--- config.mk ---
export PLATFORM = ihp-sg13g2
export DESIGN_NAME = photon_window_counter_flat
export DESIGN_NICKNAME = d
export VERILOG_FILES = /design/src/rtl/photon_window_counter_if.sv /design/src/rtl/photon_window_counter.sv /design/src/flat_wrapper.sv
export SDC_FILE = /design/constraint.sdc
export NUM_CORES = 1
export LEC_CHECK = 0
export ABC_AREA = 1
export BUFFER_PORTS_ARGS = -buffer_cell sg13g2_buf_2
export CAP_MARGIN = 20
export CORE_MARGIN = 18
export CORE_UTILIZATION = 60
export CTS_CLUSTER_SIZE = 8
export DETAILED_ROUTE_END_ITERATION = 6
export HOLD_SLACK_MARGIN = 0.12
export MAX_ROUTING_LAYER = Metal4
export PLACE_DENSITY = 0.85
export SYNTH_ARGS = -nofsm -noshare
export SYNTH_HDL_FRONTEND = slang
export SYNTH_SLANG_ARGS = --single-unit
--- constraint.sdc ---
create_clock -name clk_out -period 2.5 [get_ports clk_out]
set_input_delay 0.625 -clock clk_out [delete_from_list [all_inputs] [get_ports clk_out]]
set_output_delay 0.625 -clock clk_out [all_outputs]
set_load 0.05 [all_outputs]
--- src/rtl/photon_window_counter_if.sv ---
// photon_window_counter_if: control inputs and result handshake of the photon window counter.
interface photon_window_counter_if #(parameter int CNT_W = 16, parameter int WIN_W = 16);
   logic detA, start, cont, out_ready, out_valid, overflow, busy;
   logic [WIN_W-1:0] window_len;
   logic [CNT_W-1:0] count, lost;
   modport master (output detA, window_len, start, cont, out_ready,
                   input out_valid, count, overflow, lost, busy);
   modport slave (input detA, window_len, start, cont, out_ready,
                  output out_valid, count, overflow, lost, busy);
endinterface

--- src/rtl/photon_window_counter.sv ---
// photon_window_counter: counts detA pulses over a programmable window, holds the result until
// handshaken, and tallies photons that arrive while no window is open.
module photon_window_counter #(parameter int CNT_W = 16, parameter int WIN_W = 16) (
   input logic clk_out,
   input logic reset_n,
   photon_window_counter_if.slave bus
);
   typedef enum logic [1:0] {IDLE, COUNT, HOLD} state_t;
   state_t state, stateNext;
   logic [WIN_W-1:0] timer;
   logic [CNT_W-1:0] acc, accNext, count, lost;
   logic accOvf, ovfNext, overflow, lenOk, handshake, armIdle, arm, lastCycle;
   always_comb begin
      lenOk = bus.window_len != '0;
      handshake = state == HOLD && bus.out_ready;
      armIdle = state == IDLE && bus.start && lenOk;
      arm = armIdle || (handshake && bus.cont && lenOk);
      lastCycle = state == COUNT && timer == WIN_W'(1);
      accNext = (bus.detA && acc != '1) ? acc + CNT_W'(1) : acc;
      ovfNext = accOvf || (bus.detA && acc == '1);
      stateNext = arm ? COUNT : lastCycle ? HOLD : handshake ? IDLE : state;
   end
   always_ff @(posedge clk_out)
      state <= !reset_n ? IDLE : stateNext;
   always_ff @(posedge clk_out) begin
      if (!reset_n) begin
         timer <= '0;
         acc <= '0;
         accOvf <= 1'b0;
         count <= '0;
         overflow <= 1'b0;
         lost <= '0;
      end else begin
         if (arm) begin
            timer <= bus.window_len;
            acc <= '0;
            accOvf <= 1'b0;
         end else if (state == COUNT) begin
            timer <= timer - WIN_W'(1);
            acc <= accNext;
            accOvf <= ovfNext;
         end
         if (lastCycle) begin
            count <= accNext;
            overflow <= ovfNext;
         end
         // arming from IDLE starts a fresh lost tally; a continuous re-arm keeps it
         if (armIdle) lost <= '0;
         else if (state != COUNT && bus.detA && lost != '1) lost <= lost + CNT_W'(1);
      end
   end
   assign bus.count = count;
   assign bus.overflow = overflow;
   assign bus.lost = lost;
   assign bus.out_valid = state == HOLD;
   assign bus.busy = state != IDLE;
endmodule

--- src/flat_wrapper.sv ---
// flat-port wrapper written by rule: the top's interface ports become plain ports
module photon_window_counter_flat 
#(parameter int CNT_W = 16, parameter int WIN_W = 16)
  (clk_out, reset_n, bus_detA, bus_window_len, bus_start, bus_cont, bus_out_ready, bus_out_valid, bus_count, bus_overflow, bus_lost, bus_busy);
  photon_window_counter_if #(.CNT_W(CNT_W), .WIN_W(WIN_W)) bus_i ();
  input logic clk_out;
  input logic reset_n;
  input wire logic [$bits(bus_i.detA)-1:0] bus_detA;
  input wire logic [$bits(bus_i.window_len)-1:0] bus_window_len;
  input wire logic [$bits(bus_i.start)-1:0] bus_start;
  input wire logic [$bits(bus_i.cont)-1:0] bus_cont;
  input wire logic [$bits(bus_i.out_ready)-1:0] bus_out_ready;
  output wire logic [$bits(bus_i.out_valid)-1:0] bus_out_valid;
  output wire logic [$bits(bus_i.count)-1:0] bus_count;
  output wire logic [$bits(bus_i.overflow)-1:0] bus_overflow;
  output wire logic [$bits(bus_i.lost)-1:0] bus_lost;
  output wire logic [$bits(bus_i.busy)-1:0] bus_busy;
  assign bus_i.detA = bus_detA;
  assign bus_i.window_len = bus_window_len;
  assign bus_i.start = bus_start;
  assign bus_i.cont = bus_cont;
  assign bus_i.out_ready = bus_out_ready;
  assign bus_out_valid = bus_i.out_valid;
  assign bus_count = bus_i.count;
  assign bus_overflow = bus_i.overflow;
  assign bus_lost = bus_i.lost;
  assign bus_busy = bus_i.busy;
  photon_window_counter #(.CNT_W(CNT_W), .WIN_W(WIN_W)) u_core (.clk_out(clk_out), .reset_n(reset_n), .bus(bus_i));
endmodule
Word-level counts from Yosys, hierarchy flattened

Index checks and enable logic that the tools add are counted.

$add $sub $neg: 3
Equal/unequal tests: 7
Muxes and demuxes: 6
Bitwise operators: 1
Reduce and logical (&&, ||, !) cells: 20

Operators with widths:

| operator                | number |
|---|---|
| $mux W16                | 3 |
| $add A16 B1 Y16 const B | 2 |
| $ne A16 B16 Y1 const B  | 2 |
| $eq A16 B1 Y1 const B   | 1 |
| $eq A16 B16 Y1 const B  | 1 |
| $reduce_bool A16 Y1     | 1 |
| $sub A16 B1 Y16 const B | 1 |
| $logic_and A1 B1 Y1     | 10 |
| $reduce_bool A2 Y1      | 3 |
| $mux W2                 | 2 |
| $reduce_or A2 Y1        | 2 |
| $reduce_bool A3 Y1      | 1 |
| $eq A2 B1 Y1 const B    | 1 |
| $eq A2 B2 Y1 const B    | 1 |
| $logic_not A2 Y1        | 1 |
| $logic_or A1 B1 Y1      | 2 |
| $ne A2 B1 Y1 const B    | 1 |
| $mux W1                 | 1 |
| $not A1 Y1              | 1 |

Flip-flop bits (word level): 68
Input bits: 22
Output and inout port bits: 35
Word-level logic and storage cells: 45

Logic depth before layout (Yosys ltp)

Gate-level depths: netlist (run 1).

Word-level depth: 6
Mapped depth: 12

Worst setup path after synthesis (run 1)

No wires, ideal clock.

Kind: input port to flip-flop
From: in bus_window_len[11]
To: reg u_core.acc[8]
Library setup time: 0.124 ns
Data arrival time: 1.500 ns
Path slack: 0.876 ns
Stages on the path: 11
Path through: nor2_1 nand2_1 nor3_1 nand2_1 o21ai_1 buf_2 nand2_1 inv_1 buf_2 o21ai_1 a21oi_1

Cells in the longest elaborated chain, start to end: 4
Elaborated cells on any way between the ends: 5
Classes of those cells: reduce/logical (5)

Ends and longest elaborated chain:

| what                                          | line                                                     | RTL |
|---|---|---|
| start, declared                               | flat_wrapper.sv:9                                        | `input wire logic [$bits(bus_i.window_len)-1:0] bus_window_len;` |
| $reduce_bool A16 Y1 (*)                       | photon_window_counter.sv:14                              | `lenOk = bus.window_len != '0;` |
| $logic_and A1 B1 Y1, on equally long branches | photon_window_counter.sv:16, photon_window_counter.sv:17 |  |
| $logic_or A1 B1 Y1 (*)                        | photon_window_counter.sv:17                              | `arm = armIdle \|\| (handshake && bus.cont && lenOk);` |
| $reduce_or A2 Y1 (no line) (*)                | --                                                       |  |
| end signal, assigned                          | photon_window_counter.sv:40                              | `acc <= accNext;` |
| end, declared                                 | photon_window_counter.sv:11                              | `logic [CNT_W-1:0] acc, accNext, count, lost;` |

Every way passes the cells marked *; elsewhere a longest branch is shown, timed or not.
A chain may end at the register's enable or synchronous reset.

Worst setup path after layout (run 1)

From: in bus_window_len[14]
To: reg u_core.acc[5]

The elaborated chain is that of the path after synthesis.

==> impl_metrics.xml, run 1 <==
<?xml version="1.0" encoding="UTF-8"?>
<metrics>
  <group name="floorplanning">
    <metric name="chipWidth" unit="um">142</metric>
    <metric name="fp.dieArea" unit="um^2">20200</metric>
    <metric name="io-pin-count" unit="">57</metric>
    <metric name="std_cell_rows" unit="">27</metric>
    <metric name="design.core.area" unit="um^2">10800</metric>
    <metric name="die_height" unit="um">142</metric>
    <metric name="initial_core_util" unit="%">62.6</metric>
    <metric name="floorplan.tapcells" unit="">0</metric>
  </group>
  <group name="worst_setup_path">
    <metric name="critical_path.reg2reg.endpoint" unit="">u_core.bus.lost[2]$_SDFFE_PP0P_</metric>
    <metric name="r2r_cells" unit="">9</metric>
    <metric name="timing.critical_path.fanout_max" unit="">8</metric>
    <metric name="ff2ff_setup_slack" unit="ns">0.73</metric>
    <metric name="critPathLaunchType" unit="">primary input</metric>
    <metric name="critical_path_arrival" unit="ns">2.11</metric>
    <metric name="crit_path_end_kind" unit="">flop</metric>
    <metric name="crit_required" unit="ns">2.71</metric>
    <metric name="worst-setup-path-type" unit="">in -&gt; reg</metric>
    <metric name="r2r_start" unit="">u_core.bus.lost[0]$_SDFFE_PP0P_</metric>
  </group>
  <group name="status">
    <metric name="run_status" unit="">complete, but fails checks</metric>
    <metric name="failing_checks" unit="">max-fanout violations</metric>
  </group>
  <group name="clock_network">
    <metric name="number_of_clock_buffers_inserted_by_tritoncts" unit="">17</metric>
    <metric name="cts_tree" unit="">built</metric>
    <metric name="cts_root_buffer" unit="">sg13g2_buf_4</metric>
    <metric name="postCtsSetupRepairBufs" unit="">0</metric>
    <metric name="clkLatencyLatePin" unit="ns">0.33</metric>
    <metric name="cts-hold-fix-buffers" unit="">0</metric>
    <metric name="clock_transition_at_the_registers_of_the_reported_paths" unit="ns">0.03</metric>
    <metric name="post_cts_resize_count" unit="">0</metric>
    <metric name="total_number_of_h_tree_levels" unit="">4</metric>
    <metric name="clock_sink_count" unit="">68</metric>
    <metric name="clk_path_buf_depth" unit="">2</metric>
  </group>
  <group name="yosys">
    <metric name="synth-seq-area-share" unit="%">49.4</metric>
    <metric name="postSynthRegisterBits" unit="">68</metric>
    <metric name="yosysTopAreaCellShare" unit="%">49.4</metric>
    <metric name="synth_top_area_cell" unit="">sg13g2_dfrbpq_1</metric>
    <metric name="ys_dominant_reg_cell" unit="">sg13g2_dfrbpq_1</metric>
    <metric name="post_synth_instance_area" unit="um^2">6750</metric>
    <metric name="synth_area_per_cell" unit="um^2">14.6</metric>
    <metric name="synth-warning-count" unit="">1</metric>
    <metric name="synth_cells" unit="">461</metric>
    <metric name="synth.lib_cells_used.distinct" unit="">30</metric>
    <metric name="synthTopCellsByArea" unit="">sg13g2_dfrbpq_1 (49%), sg13g2_a21oi_1 (8.5%), sg13g2_nand2_1 (7.9%), sg13g2_o21ai_1 (5.9%), sg13g2_nor2_1 (4.9%)</metric>
  </group>
  <group name="sta">
    <metric name="fanout_violations" unit="">1</metric>
    <metric name="finalHoldViolations" unit="">0</metric>
    <metric name="finalCritPeriodShare" unit="%">76.1</metric>
    <metric name="finalCriticalPeriod" unit="ns">1.90</metric>
    <metric name="final.setup.tns" unit="ns">0</metric>
    <metric name="fin_skew" unit="ns">0.00697</metric>
    <metric name="timing_max_transition_violations_final" unit="">0</metric>
    <metric name="final.hold.worst_slack" unit="ns">0.290</metric>
    <metric name="timing.slew.headroom" unit="%">82.0</metric>
    <metric name="actual_transition_at_the_worst_max_transition_pin" unit="ns">0.450</metric>
    <metric name="peak_freq" unit="MHz">526</metric>
    <metric name="finalWorstSetupSlack" unit="ns">0.598</metric>
    <metric name="grt_setup_unrepaired" unit="">no</metric>
    <metric name="final-setup-viol-count" unit="">0</metric>
  </group>
  <group name="placed_design">
    <metric name="dpl.hpwl" unit="um">9740</metric>
    <metric name="count_of_buffers_inserted_at_the_top_level_ports" unit="">56</metric>
    <metric name="pre_cts_slack" unit="ns">0.296</metric>
    <metric name="post_dp_cell_area" unit="um^2">7690</metric>
    <metric name="gp_congestion" unit="">0.579</metric>
  </group>
  <group name="pwr">
    <metric name="internal-power" unit="mW">2.10</metric>
    <metric name="p_seq_share" unit="%">60.3</metric>
    <metric name="power_density" unit="nW/um^2">317</metric>
    <metric name="clock_power_share" unit="%">31.3</metric>
    <metric name="p_leak" unit="nW">202</metric>
    <metric name="ir_worst_vdd" unit="mV">3.86</metric>
    <metric name="pwr-share-comb" unit="%">8.4</metric>
    <metric name="post_layout_total_power" unit="mW">2.59</metric>
    <metric name="power_switching_share" unit="%">18.7</metric>
    <metric name="switching_power" unit="mW">0.485</metric>
  </group>
  <group name="layout">
    <metric name="insertedDiodeCount" unit="">0</metric>
    <metric name="nNetsFinal" unit="">630</metric>
    <metric name="design_area" unit="um^2">8150</metric>
    <metric name="area_growth" unit="%">20.8</metric>
    <metric name="drive_above_1_share" unit="%">13.4</metric>
    <metric name="n_fill_cell" unit="">511</metric>
  </group>
  <group name="run">
    <metric name="count_of_maximum_capacitance_violations" unit="">0</metric>
  </group>
  <group name="routing">
    <metric name="antenna_violating_nets_post_route" unit="">0</metric>
    <metric name="via_count" unit="">3384</metric>
    <metric name="drtIter0Drc" unit="">369</metric>
    <metric name="drc" unit="">0</metric>
    <metric name="wl_metal4" unit="um">388</metric>
    <metric name="route.final.wire_length" unit="um">12400</metric>
    <metric name="firstDrtPassIters" unit="">4</metric>
    <metric name="wire_per_inst" unit="um">20.1</metric>
    <metric name="detail_route.wirelength.metal2" unit="um">6950</metric>
    <metric name="routed-wl-metal3" unit="um">5060</metric>
    <metric name="post_drt_via_cell_ratio" unit="">5.48</metric>
  </group>
  <group name="min_path">
    <metric name="hold_end" unit="">u_core.timer[11]$_SDFFE_PN0P_</metric>
    <metric name="min-delay-start" unit="">u_core.timer[11]$_SDFFE_PN0P_</metric>
    <metric name="hold_depth" unit="">2</metric>
    <metric name="min-delay-path-class" unit="">reg -&gt; reg</metric>
  </group>
  <group name="grt">
    <metric name="pin_count_of_the_biggest_net_entering_global_routing" unit="">17</metric>
    <metric name="antenna_found_initial" unit="">0</metric>
    <metric name="grt_usage" unit="%">12.5</metric>
    <metric name="first_global_vias" unit="">3494</metric>
    <metric name="grt_first_pass_wirelength" unit="um">20500</metric>
    <metric name="grt.overflow.total" unit="">0</metric>
  </group>
</metrics>
[through the flow]
stage / instances / util (%)
2_1_floorplan: 528 / -
3_3_place_gp: 589 / 71.4
3_5_place_dp: 589 / 71.4
4_1_cts: 618 / 75.6
5_1_grt: 618 / 75.6
6_report: 618 / 75.6
[synthesized netlist by cell type, types with 3 or more instances]
| master | number |
|---|---|
| sg13g2_xor2_1 | 5 |
| sg13g2_a22oi_1 | 12 |
| sg13g2_nand2_1 | 73 |
| sg13g2_dfrbpq_1 | 68 |
| sg13g2_nand4_1 | 4 |
| sg13g2_buf_8 | 3 |
| sg13g2_nor2_1 | 46 |
| sg13g2_buf_4 | 4 |
| sg13g2_nor3_1 | 15 |
| sg13g2_nand2b_1 | 3 |
| sg13g2_buf_2 | 4 |
| sg13g2_o21ai_1 | 44 |
| sg13g2_a21oi_1 | 63 |
| sg13g2_nor3_2 | 3 |
| sg13g2_inv_1 | 45 |
| sg13g2_xnor2_1 | 12 |
| sg13g2_nand3_1 | 19 |
| sg13g2_buf_1 | 8 |
| sg13g2_nor2b_1 | 14 |
[flip-flops by register name, summed over array words and instances, names as in the netlist]
register             cells
u_core.bus.count        16
u_core.timer            16
u_core.state             2
u_core.accOvf            1
u_core.bus.overflow      1
u_core.bus.lost         16
u_core.acc              16
[layer usage]
metal | global-route usage (%) | vias to the layer above | share of wire (%)
Metal1 | - | 1820 | -
Metal2 | 23.9 | 1479 | 56
Metal3 | 13.1 | 85 | 41
Metal5 | - | - | 0
Metal4 | 0.232 | 0 | 3.1
[logic make-up (layout without fill, tap and decap cells)]
kind of cell	Yosys count	after routing	synth area share, %
flops	68	68	49.4
compound gates	121	121	16.7
simple gates	187	187	22.8
xor+xnor	17	17	3.66
other cells	1	68	0.108
buf+inv	67	157	7.32
[layout by cell type, fill, tap and decap left out, types with 5 or more instances in the layout]
| master | instances |
|---|---|
| sg13g2_nand2_1 | 73 |
| sg13g2_dfrbpq_1 | 68 |
| sg13g2_tiehi | 68 |
| sg13g2_a21oi_1 | 63 |
| sg13g2_inv_1 | 57 |
| sg13g2_buf_2 | 56 |
| sg13g2_nor2_1 | 46 |
| sg13g2_o21ai_1 | 44 |
| sg13g2_buf_1 | 24 |
| sg13g2_nand3_1 | 19 |
| sg13g2_buf_8 | 16 |
| sg13g2_nor3_1 | 15 |
| sg13g2_nor2b_1 | 14 |
| sg13g2_xnor2_1 | 12 |
| sg13g2_a22oi_1 | 12 |
| sg13g2_xor2_1 | 5 |
[critical path, cell delays in order]
cell and delay [ns]:
sg13g2_buf_2 0.06, sg13g2_nor2_1 0.08, sg13g2_nand2_1 0.10, sg13g2_nor3_1 0.13, sg13g2_nand2_1 0.10, sg13g2_o21ai_1 0.20, sg13g2_nand2_1 0.22, sg13g2_inv_1 0.21
sg13g2_buf_1 0.21, sg13g2_o21ai_1 0.09, sg13g2_a21oi_1 0.08
[power by group through the flow]
stage	Combinational [mW]	Sequential (mW)	Clock, mW
floorplan	0.152	1.57	0
detailed placement	0.211	1.57	0
global route	0.244	1.56	0.880
global placement	0.205	1.57	0
CTS	0.213	1.56	0.827
finish	0.218	1.56	0.811
[final cells by class]
| type | count | area (um^2) | share of cell area (%) |
|---|---|---|---|
| clock inverters | 12 | 65.3 | 0.802 |
| flip-flops and latches | 68 | 3330 | 40.9 |
| multi-input cells | 325 | 2910 | 35.8 |
| clock buffers | 17 | 392 | 4.81 |
| tie cells | 68 | 494 | 6.06 |
| repair buffers | 80 | 682 | 8.37 |
| inverters | 48 | 270 | 3.32 |
[how the worst max path moves through the flow]
stage | startpoint | to | slack (ns) | cells past startpoint
finish | bus_window_len[14] | u_core.acc[5]$_SDFFE_PP0P_ | 0.60 | 11
global route | bus_window_len[14] | u_core.acc[5]$_SDFFE_PP0P_ | 0.46 | 11
CTS | bus_window_len[14] | u_core.acc[5]$_SDFFE_PP0P_ | 0.64 | 11
detailed placement | bus_window_len[14] | u_core.acc[8]$_SDFFE_PP0P_ | 0.30 | 11
global placement | bus_window_len[14] | u_core.acc[8]$_SDFFE_PP0P_ | 0.39 | 11
floorplan | bus_window_len[11] | u_core.acc[8]$_SDFFE_PP0P_ | 0.88 | 11
Power figures use the tool's default switching activity.
==> run 2: changes to the inputs <==
--- a/config.mk
+++ b/config.mk
@@ -9,12 +9,12 @@
 export BUFFER_PORTS_ARGS = -buffer_cell sg13g2_buf_2
 export CAP_MARGIN = 20
 export CORE_MARGIN = 18
-export CORE_UTILIZATION = 60
+export CORE_UTILIZATION = 52
 export CTS_CLUSTER_SIZE = 8
 export DETAILED_ROUTE_END_ITERATION = 6
 export HOLD_SLACK_MARGIN = 0.12
 export MAX_ROUTING_LAYER = Metal4
-export PLACE_DENSITY = 0.85
+export PLACE_DENSITY = 0.78
 export SYNTH_ARGS = -nofsm -noshare
 export SYNTH_HDL_FRONTEND = slang
 export SYNTH_SLANG_ARGS = --single-unit
==> constraint.sdc (replaced) <==
create_clock -name clk_out -period 1.6 [get_ports clk_out]
set_input_delay 0.4 -clock clk_out [delete_from_list [all_inputs] [get_ports clk_out]]
set_output_delay 0.4 -clock clk_out [all_outputs]
set_load 0.05 [all_outputs]
==> impl_metrics.xml, run 2 (synthesized netlist as in run 1, its figures left out) <==
<?xml version="1.0" encoding="UTF-8"?>
<metrics>
  <group name="worst_setup_path">
    <metric name="crit_path_end_kind" unit="">flop</metric>
    <metric name="timing.critical_path.slowest_stage_cell" unit="">sg13g2_dfrbpq_1</metric>
    <metric name="crit_chain" unit="">nand2_2 &gt; nor3_2 &gt; nand4_1 &gt; nor3_2 &gt; nand3_1 &gt; buf_1 &gt; buf_1 &gt; nand2_1 &gt; nand2_1 &gt; a21oi_1</metric>
    <metric name="worst-setup-path-type" unit="">reg -&gt; reg</metric>
    <metric name="critPathMaxStageDelay" unit="ns">0.24</metric>
    <metric name="r2r_cells" unit="">10</metric>
    <metric name="crit_required" unit="ns">1.81</metric>
    <metric name="timing.critical_path.fanout_max" unit="">6</metric>
    <metric name="critical_path_arrival" unit="ns">1.66</metric>
    <metric name="critPathLaunchType" unit="">flop</metric>
  </group>
  <group name="sta">
    <metric name="finalWorstSetupSlack" unit="ns">0.148</metric>
    <metric name="fin_skew" unit="ns">0.00748</metric>
    <metric name="finalCritPeriodShare" unit="%">90.8</metric>
    <metric name="final-setup-viol-count" unit="">0</metric>
    <metric name="timing.slew.headroom" unit="%">89.1</metric>
    <metric name="finalCriticalPeriod" unit="ns">1.45</metric>
    <metric name="grt_setup_unrepaired" unit="">no</metric>
    <metric name="finalHoldViolations" unit="">0</metric>
    <metric name="fanout_violations" unit="">1</metric>
    <metric name="timing_max_transition_violations_final" unit="">0</metric>
    <metric name="actual_transition_at_the_worst_max_transition_pin" unit="ns">0.274</metric>
    <metric name="peak_freq" unit="MHz">689</metric>
  </group>
  <group name="routing">
    <metric name="routed-wl-metal3" unit="um">5260</metric>
    <metric name="wire_per_inst" unit="um">20.0</metric>
    <metric name="drc" unit="">0</metric>
    <metric name="drtIter0Drc" unit="">192</metric>
    <metric name="post_drt_via_cell_ratio" unit="">5.39</metric>
    <metric name="routed.top_layer" unit="">Metal4</metric>
    <metric name="firstDrtPassIters" unit="">4</metric>
    <metric name="route.final.wire_length" unit="um">12700</metric>
    <metric name="wl_metal4" unit="um">286</metric>
    <metric name="antenna_violating_nets_post_route" unit="">0</metric>
    <metric name="detail_route.wirelength.metal2" unit="um">7110</metric>
    <metric name="via_count" unit="">3404</metric>
  </group>
  <group name="pwr">
    <metric name="post_layout_total_power" unit="mW">4.06</metric>
    <metric name="power_density" unit="nW/um^2">491</metric>
    <metric name="ir_worst_vdd" unit="mV">5.85</metric>
    <metric name="p_leak" unit="nW">289</metric>
  </group>
  <group name="layout">
    <metric name="mostFrequentLayoutCell" unit="">sg13g2_nand2_1</metric>
    <metric name="finish.cell_count_without_fillers" unit="">632</metric>
    <metric name="n_fill_cell" unit="">673</metric>
    <metric name="drive_above_1_share" unit="%">13.6</metric>
    <metric name="multi_input_comb_area" unit="um^2">2910</metric>
    <metric name="seq_area" unit="um^2">3330</metric>
    <metric name="nNetsFinal" unit="">644</metric>
    <metric name="most-common-layout-cells" unit="">sg13g2_nand2_1 (73), sg13g2_dfrbpq_1 (68), sg13g2_tiehi (68)</metric>
    <metric name="insertedDiodeCount" unit="">0</metric>
    <metric name="design_area" unit="um^2">8270</metric>
    <metric name="area_growth" unit="%">22.6</metric>
  </group>
  <group name="placed_design">
    <metric name="count_of_buffers_inserted_at_the_top_level_ports" unit="">56</metric>
    <metric name="pre_cts_slack" unit="ns">-0.0399</metric>
    <metric name="dp.cells" unit="">603</metric>
    <metric name="gp_congestion" unit="">0.585</metric>
    <metric name="post_dp_cell_area" unit="um^2">7810</metric>
    <metric name="dpl.hpwl" unit="um">9920</metric>
  </group>
  <group name="clock_network">
    <metric name="cts-hold-fix-buffers" unit="">0</metric>
    <metric name="clkLatencyLatePin" unit="ns">0.34</metric>
    <metric name="number_of_clock_buffers_inserted_by_tritoncts" unit="">17</metric>
    <metric name="clock_transition_at_the_registers_of_the_reported_paths" unit="ns">0.03</metric>
    <metric name="clock_sink_count" unit="">68</metric>
    <metric name="clk_path_buf_depth" unit="">2</metric>
    <metric name="postCtsSetupRepairBufs" unit="">0</metric>
    <metric name="post_cts_resize_count" unit="">0</metric>
    <metric name="cts_root_buffer" unit="">sg13g2_buf_4</metric>
    <metric name="total_number_of_h_tree_levels" unit="">4</metric>
    <metric name="cts_tree" unit="">built</metric>
  </group>
  <group name="min_path">
    <metric name="hold_depth" unit="">3</metric>
    <metric name="min-delay-path-class" unit="">in -&gt; reg</metric>
  </group>
  <group name="floorplanning">
    <metric name="chipWidth" unit="um">150</metric>
    <metric name="design.core.area" unit="um^2">12400</metric>
    <metric name="initial_core_util" unit="%">54.3</metric>
    <metric name="floorplan.tapcells" unit="">0</metric>
    <metric name="io-pin-count" unit="">57</metric>
    <metric name="fp.dieArea" unit="um^2">22500</metric>
    <metric name="std_cell_rows" unit="">29</metric>
    <metric name="die_height" unit="um">150</metric>
  </group>
  <group name="run">
    <metric name="count_of_maximum_capacitance_violations" unit="">0</metric>
  </group>
  <group name="status">
    <metric name="failing_checks" unit="">max-fanout violations</metric>
    <metric name="run_status" unit="">complete, but fails checks</metric>
  </group>
  <group name="grt">
    <metric name="grt_first_pass_wirelength" unit="um">20700</metric>
    <metric name="antenna_found_initial" unit="">0</metric>
    <metric name="pin_count_of_the_biggest_net_entering_global_routing" unit="">17</metric>
    <metric name="grt.overflow.total" unit="">0</metric>
    <metric name="grt_usage" unit="%">11.2</metric>
    <metric name="first_global_vias" unit="">3468</metric>
  </group>
</metrics>
-- run 2: through the flow --
stage                     hold WS (ns)  util [%]  setup TNS (ns)
after global routing             0.266      66.6               0
after CTS                        0.288      66.6               0
final                            0.293      66.6               0
after global placement           0.282      62.9               0
after floorplan                  0.264         -               0
after detailed placement         0.288      62.9          -0.233
-- run 2: path summary, 6_finish.rpt --
check / startpoint / endpoint / slack, ns
setup / recovery: u_core.bus.lost[0]$_SDFFE_PP0P_ / u_core.bus.lost[2]$_SDFFE_PP0P_ / 0.15
hold reg to reg: u_core.timer[11]$_SDFFE_PN0P_ / u_core.timer[11]$_SDFFE_PN0P_ / 0.31
setup reg to reg: u_core.bus.lost[0]$_SDFFE_PP0P_ / u_core.bus.lost[2]$_SDFFE_PP0P_ / 0.15
hold / removal: bus_window_len[13] / u_core.timer[13]$_SDFFE_PN0P_ / 0.29
-- run 2: cell type report --
type	instances	share of cell area, %
clock inverter	12	0.790
inverter	48	3.27
tie	68	5.97
multi-input combinational	325	35.2
timing repair buffer	94	9.72
clock buffer	17	4.74
sequential	68	40.3
-- run 2: power breakdown --
part	switching [mW]	internal [mW]
clock	0.496	0.776
sequential	0.0413	2.39
combinational	0.230	0.126
total	0.768	3.29
-- run 2: worst max-delay path, delay by kind of cell, from the launching register on --
family / cells / cell delay, ns
AOI/OAI and AO/OA: 1 / 0.06
buffers and inverters: 2 / 0.25
DFF: 1 / 0.24
and+or+nand+nor: 7 / 0.78
-- run 2: layer usage --
layer,vias to the layer above,track usage [%]
Metal1,1849,-
Metal2,1491,21.1
Metal3,64,12.1
Metal4,0,0.144
Metal5,-,-
==> run 3: changes to the inputs <==
--- a/config.mk
+++ b/config.mk
@@ -5,7 +5,7 @@
 export SDC_FILE = /design/constraint.sdc
 export NUM_CORES = 1
 export LEC_CHECK = 0
-export ABC_AREA = 1
+export ABC_AREA = 0
 export BUFFER_PORTS_ARGS = -buffer_cell sg13g2_buf_2
 export CAP_MARGIN = 20
 export CORE_MARGIN = 18
==> constraint.sdc (replaced) <==
create_clock -name clk_out -period 1.6 [get_ports clk_out]
set_input_delay 0.16 -clock clk_out [delete_from_list [all_inputs] [get_ports clk_out]]
set_output_delay 0.16 -clock clk_out [all_outputs]
set_load 0.05 [all_outputs]
==> impl_metrics.xml, run 3 <==
<?xml version="1.0" encoding="UTF-8"?>
<metrics>
  <group name="sta">
    <metric name="fanout_violations" unit="">1</metric>
    <metric name="finalHoldViolations" unit="">0</metric>
    <metric name="finalCriticalPeriod" unit="ns">1.50</metric>
    <metric name="final-setup-viol-count" unit="">0</metric>
    <metric name="fin_skew" unit="ns">0.00485</metric>
    <metric name="grt_setup_unrepaired" unit="">no</metric>
    <metric name="timing.slew.headroom" unit="%">84.1</metric>
    <metric name="timing_max_transition_violations_final" unit="">0</metric>
    <metric name="finalWorstSetupSlack" unit="ns">0.103</metric>
    <metric name="final.setup.tns" unit="ns">0</metric>
    <metric name="peak_freq" unit="MHz">668</metric>
    <metric name="actual_transition_at_the_worst_max_transition_pin" unit="ns">0.399</metric>
    <metric name="finalCritPeriodShare" unit="%">93.6</metric>
  </group>
  <group name="pwr">
    <metric name="power_density" unit="nW/um^2">454</metric>
    <metric name="p_leak" unit="nW">323</metric>
    <metric name="clock_power_share" unit="%">32.0</metric>
    <metric name="power_switching_share" unit="%">17.8</metric>
    <metric name="switching_power" unit="mW">0.702</metric>
    <metric name="internal-power" unit="mW">3.25</metric>
    <metric name="p_seq_share" unit="%">60.6</metric>
    <metric name="ir_worst_vdd" unit="mV">3.81</metric>
    <metric name="pwr-share-comb" unit="%">7.4</metric>
  </group>
  <group name="placed_design">
    <metric name="dpl.hpwl" unit="um">10700</metric>
    <metric name="dp.cells" unit="">573</metric>
    <metric name="count_of_buffers_inserted_at_the_top_level_ports" unit="">56</metric>
    <metric name="pre_cts_slack" unit="ns">0.133</metric>
    <metric name="gp_congestion" unit="">0.598</metric>
  </group>
  <group name="min_path">
    <metric name="min-delay-path-class" unit="">in -&gt; reg</metric>
    <metric name="hold_depth" unit="">4</metric>
    <metric name="min-delay-start" unit="">bus_out_ready</metric>
    <metric name="hold_end" unit="">u_core.state[1]$_SDFFE_PP0P_</metric>
  </group>
  <group name="layout">
    <metric name="n_fill_cell" unit="">662</metric>
    <metric name="area_growth" unit="%">23.5</metric>
    <metric name="drive_above_1_share" unit="%">14.5</metric>
    <metric name="finish.cell_count_without_fillers" unit="">619</metric>
    <metric name="nNetsFinal" unit="">631</metric>
    <metric name="insertedDiodeCount" unit="">0</metric>
    <metric name="most-common-layout-cells" unit="">sg13g2_dfrbpq_1 (68), sg13g2_tiehi (68), sg13g2_buf_2 (61)</metric>
  </group>
  <group name="worst_setup_path">
    <metric name="critical-path-top-cell-by-count" unit="">sg13g2_buf_1</metric>
    <metric name="critPathBufInv" unit="">4</metric>
    <metric name="critical_path_arrival" unit="ns">1.68</metric>
    <metric name="r2r_cells" unit="">7</metric>
    <metric name="crit_required" unit="ns">1.79</metric>
    <metric name="critPathMaxStageDelay" unit="ns">0.36</metric>
    <metric name="crit_chain" unit="">dlygate4sd3_1 &gt; buf_2 &gt; nor4_1 &gt; nand4_1 &gt; buf_1 &gt; nand3_1 &gt; nand2_2 &gt; buf_1 &gt; nor3_1</metric>
    <metric name="worst_setup_path_startpoint" unit="">bus_window_len[1]</metric>
    <metric name="timing.critical_path.slowest_stage_cell" unit="">sg13g2_dlygate4sd3_1</metric>
    <metric name="worst-setup-path-type" unit="">in -&gt; reg</metric>
    <metric name="critical_path.reg2reg.endpoint" unit="">u_core.bus.count[3]$_SDFFE_PN0P_</metric>
    <metric name="timing.critical_path.fanout_max" unit="">7</metric>
    <metric name="timing.critical_path.max_delay_family" unit="">buffers and inverters</metric>
    <metric name="r2r_start" unit="">u_core.timer[2]$_SDFFE_PN0P_</metric>
    <metric name="crit_path_end_kind" unit="">flop</metric>
    <metric name="ff2ff_setup_slack" unit="ns">0.18</metric>
    <metric name="critPathLaunchType" unit="">primary input</metric>
  </group>
  <group name="yosys">
    <metric name="post_synth_instance_area" unit="um^2">7050</metric>
    <metric name="ys_dominant_reg_cell" unit="">sg13g2_dfrbpq_1</metric>
    <metric name="synth-seq-area-share" unit="%">47.2</metric>
    <metric name="synth_common_cells" unit="">sg13g2_dfrbpq_1 (68), sg13g2_nor2_1 (42), sg13g2_a21oi_1 (40)</metric>
    <metric name="yosysTopAreaCellShare" unit="%">47.2</metric>
    <metric name="synth-warning-count" unit="">1</metric>
    <metric name="synth_cells" unit="">449</metric>
    <metric name="most_frequent_cell_after_synthesis" unit="">sg13g2_dfrbpq_1</metric>
    <metric name="postSynthRegisterBits" unit="">68</metric>
    <metric name="synth_top_area_cell" unit="">sg13g2_dfrbpq_1</metric>
    <metric name="synthTopCellsByArea" unit="">sg13g2_dfrbpq_1 (47%), sg13g2_a21oi_1 (5.1%), sg13g2_nand3_1 (4.5%), sg13g2_nor2_1 (4.3%), sg13g2_nand4_1 (3.6%)</metric>
    <metric name="synth.lib_cells_used.distinct" unit="">35</metric>
    <metric name="synth_area_per_cell" unit="um^2">15.7</metric>
  </group>
  <group name="clock_network">
    <metric name="cts_root_buffer" unit="">sg13g2_buf_4</metric>
    <metric name="clock_sink_count" unit="">68</metric>
    <metric name="postCtsSetupRepairBufs" unit="">0</metric>
    <metric name="clock_transition_at_the_registers_of_the_reported_paths" unit="ns">0.03</metric>
    <metric name="total_number_of_h_tree_levels" unit="">4</metric>
    <metric name="clkLatencyLatePin" unit="ns">0.33</metric>
    <metric name="clk_path_buf_depth" unit="">2</metric>
    <metric name="cts_tree" unit="">built</metric>
    <metric name="number_of_clock_buffers_inserted_by_tritoncts" unit="">17</metric>
  </group>
  <group name="routing">
    <metric name="drc" unit="">0</metric>
    <metric name="wire_per_inst" unit="um">22.8</metric>
    <metric name="route.final.wire_length" unit="um">14100</metric>
    <metric name="firstDrtPassIters" unit="">4</metric>
    <metric name="via_count" unit="">3679</metric>
    <metric name="post_drt_via_cell_ratio" unit="">5.94</metric>
    <metric name="antenna_violating_nets_post_route" unit="">0</metric>
    <metric name="drtIter0Drc" unit="">225</metric>
  </group>
  <group name="run">
    <metric name="count_of_maximum_capacitance_violations" unit="">0</metric>
  </group>
  <group name="floorplanning">
    <metric name="design.core.area" unit="um^2">13200</metric>
    <metric name="floorplan.tapcells" unit="">0</metric>
    <metric name="fp.dieArea" unit="um^2">23200</metric>
    <metric name="std_cell_rows" unit="">30</metric>
    <metric name="initial_core_util" unit="%">53.5</metric>
    <metric name="die_height" unit="um">152</metric>
    <metric name="chipWidth" unit="um">152</metric>
    <metric name="io-pin-count" unit="">57</metric>
  </group>
  <group name="grt">
    <metric name="grt_usage" unit="%">11.8</metric>
    <metric name="grt.overflow.total" unit="">0</metric>
    <metric name="pin_count_of_the_biggest_net_entering_global_routing" unit="">17</metric>
    <metric name="antenna_found_initial" unit="">0</metric>
    <metric name="grt_first_pass_wirelength" unit="um">22900</metric>
    <metric name="first_global_vias" unit="">3616</metric>
  </group>
  <group name="status">
    <metric name="run_status" unit="">complete, but fails checks</metric>
    <metric name="failing_checks" unit="">max-fanout violations</metric>
  </group>
</metrics>
## run 3: cell count changes in the layout (fill, tap and decap cells not counted), moves of 5 or more
cell	change
sg13g2_nand2_1	-59
sg13g2_inv_1	-27
sg13g2_a21oi_1	-23
sg13g2_o21ai_1	-21
sg13g2_nand4_1	+19
sg13g2_dlygate4sd3_1	+17
sg13g2_nand3_1	+16
sg13g2_nor4_1	+13
sg13g2_and2_1	+11
sg13g2_nor3_1	+11
sg13g2_or2_1	+8
sg13g2_xor2_1	+5
## run 3: logic make-up (layout without fill, tap and decap cells)
kind of cell	Yosys count	after routing	synth area share, %
compound gates	79	79	10.8
flops	68	68	47.2
xor+xnor	26	26	5.35
mux	1	1	0.257
other cells	1	68	0.103
buf+inv	55	158	6.54
simple gates	219	219	29.7
## run 3: per-layer routing
layer   GRT usage (%)  wire length, um  up-vias
Metal1              -                -     1892
Metal2           22.4             7780     1672
Metal3           12.6             5740      115
Metal4          0.177              594        0
Metal5              -                0        -
## run 3: power groups by stage
stage | sequential [mW] | clock, mW | combinational, mW
floorplan | 2.41 | 0 | 0.184
global placement | 2.42 | 0 | 0.249
detailed placement | 2.42 | 0 | 0.258
CTS | 2.39 | 1.30 | 0.285
global route | 2.40 | 1.38 | 0.322
finish | 2.40 | 1.26 | 0.293
## run 3: area by class of cell
type / count / area, um^2 / share of cell area [%]
Clock buffer: 17 / 392 / 4.50
Inverter: 18 / 98.0 / 1.13
Timing Repair Buffer: 111 / 1070 / 12.3
Clock inverter: 12 / 65.3 / 0.750
Tie cell: 68 / 494 / 5.67
Multi-Input combinational cell: 325 / 3260 / 37.4
Sequential cell: 68 / 3330 / 38.3
## run 3: worst reg2reg max path, stage delays in order (launching register included)
cell             delay (ns)
sg13g2_dfrbpq_1        0.23
sg13g2_or4_1           0.24
sg13g2_nor3_1          0.09
sg13g2_nand4_1         0.14
sg13g2_buf_1           0.20
sg13g2_buf_1           0.18
sg13g2_nor2b_1         0.10
sg13g2_nor3_1          0.10
## run 3: worst max path at each step
stage                     cells after the start  slack (ns)                               end
after floorplan                               6        0.32  u_core.bus.lost[10]$_SDFFE_PP0P_
after global placement                        8        0.15   u_core.bus.lost[2]$_SDFFE_PP0P_
after detailed placement                      8        0.13   u_core.bus.lost[2]$_SDFFE_PP0P_
after CTS                                     9        0.07   u_core.bus.lost[2]$_SDFFE_PP0P_
after global routing                          9        0.01   u_core.bus.lost[2]$_SDFFE_PP0P_
final                                         9        0.10   u_core.bus.lost[2]$_SDFFE_PP0P_
## run 3: through the flow
step                      cell area [um^2]  hold slack [ns]  power, mW  utilization, %
after floorplan                       7540            0.262       2.59               -
after global placement                7970            0.274       2.66            60.5
after detailed placement              7970            0.295       2.68            60.5
after CTS                             8700            0.133       3.97            66.1
after global routing                  8710            0.132       4.10            66.1
final                                 8710            0.143       3.95            66.1
## run 3: timing repair
action                                  in CTS  in global routing
resized for setup                            0                  1
endpoints found under the setup margin       0                  1
endpoints found under the hold margin       18                  0
hold buffers                                17                  0
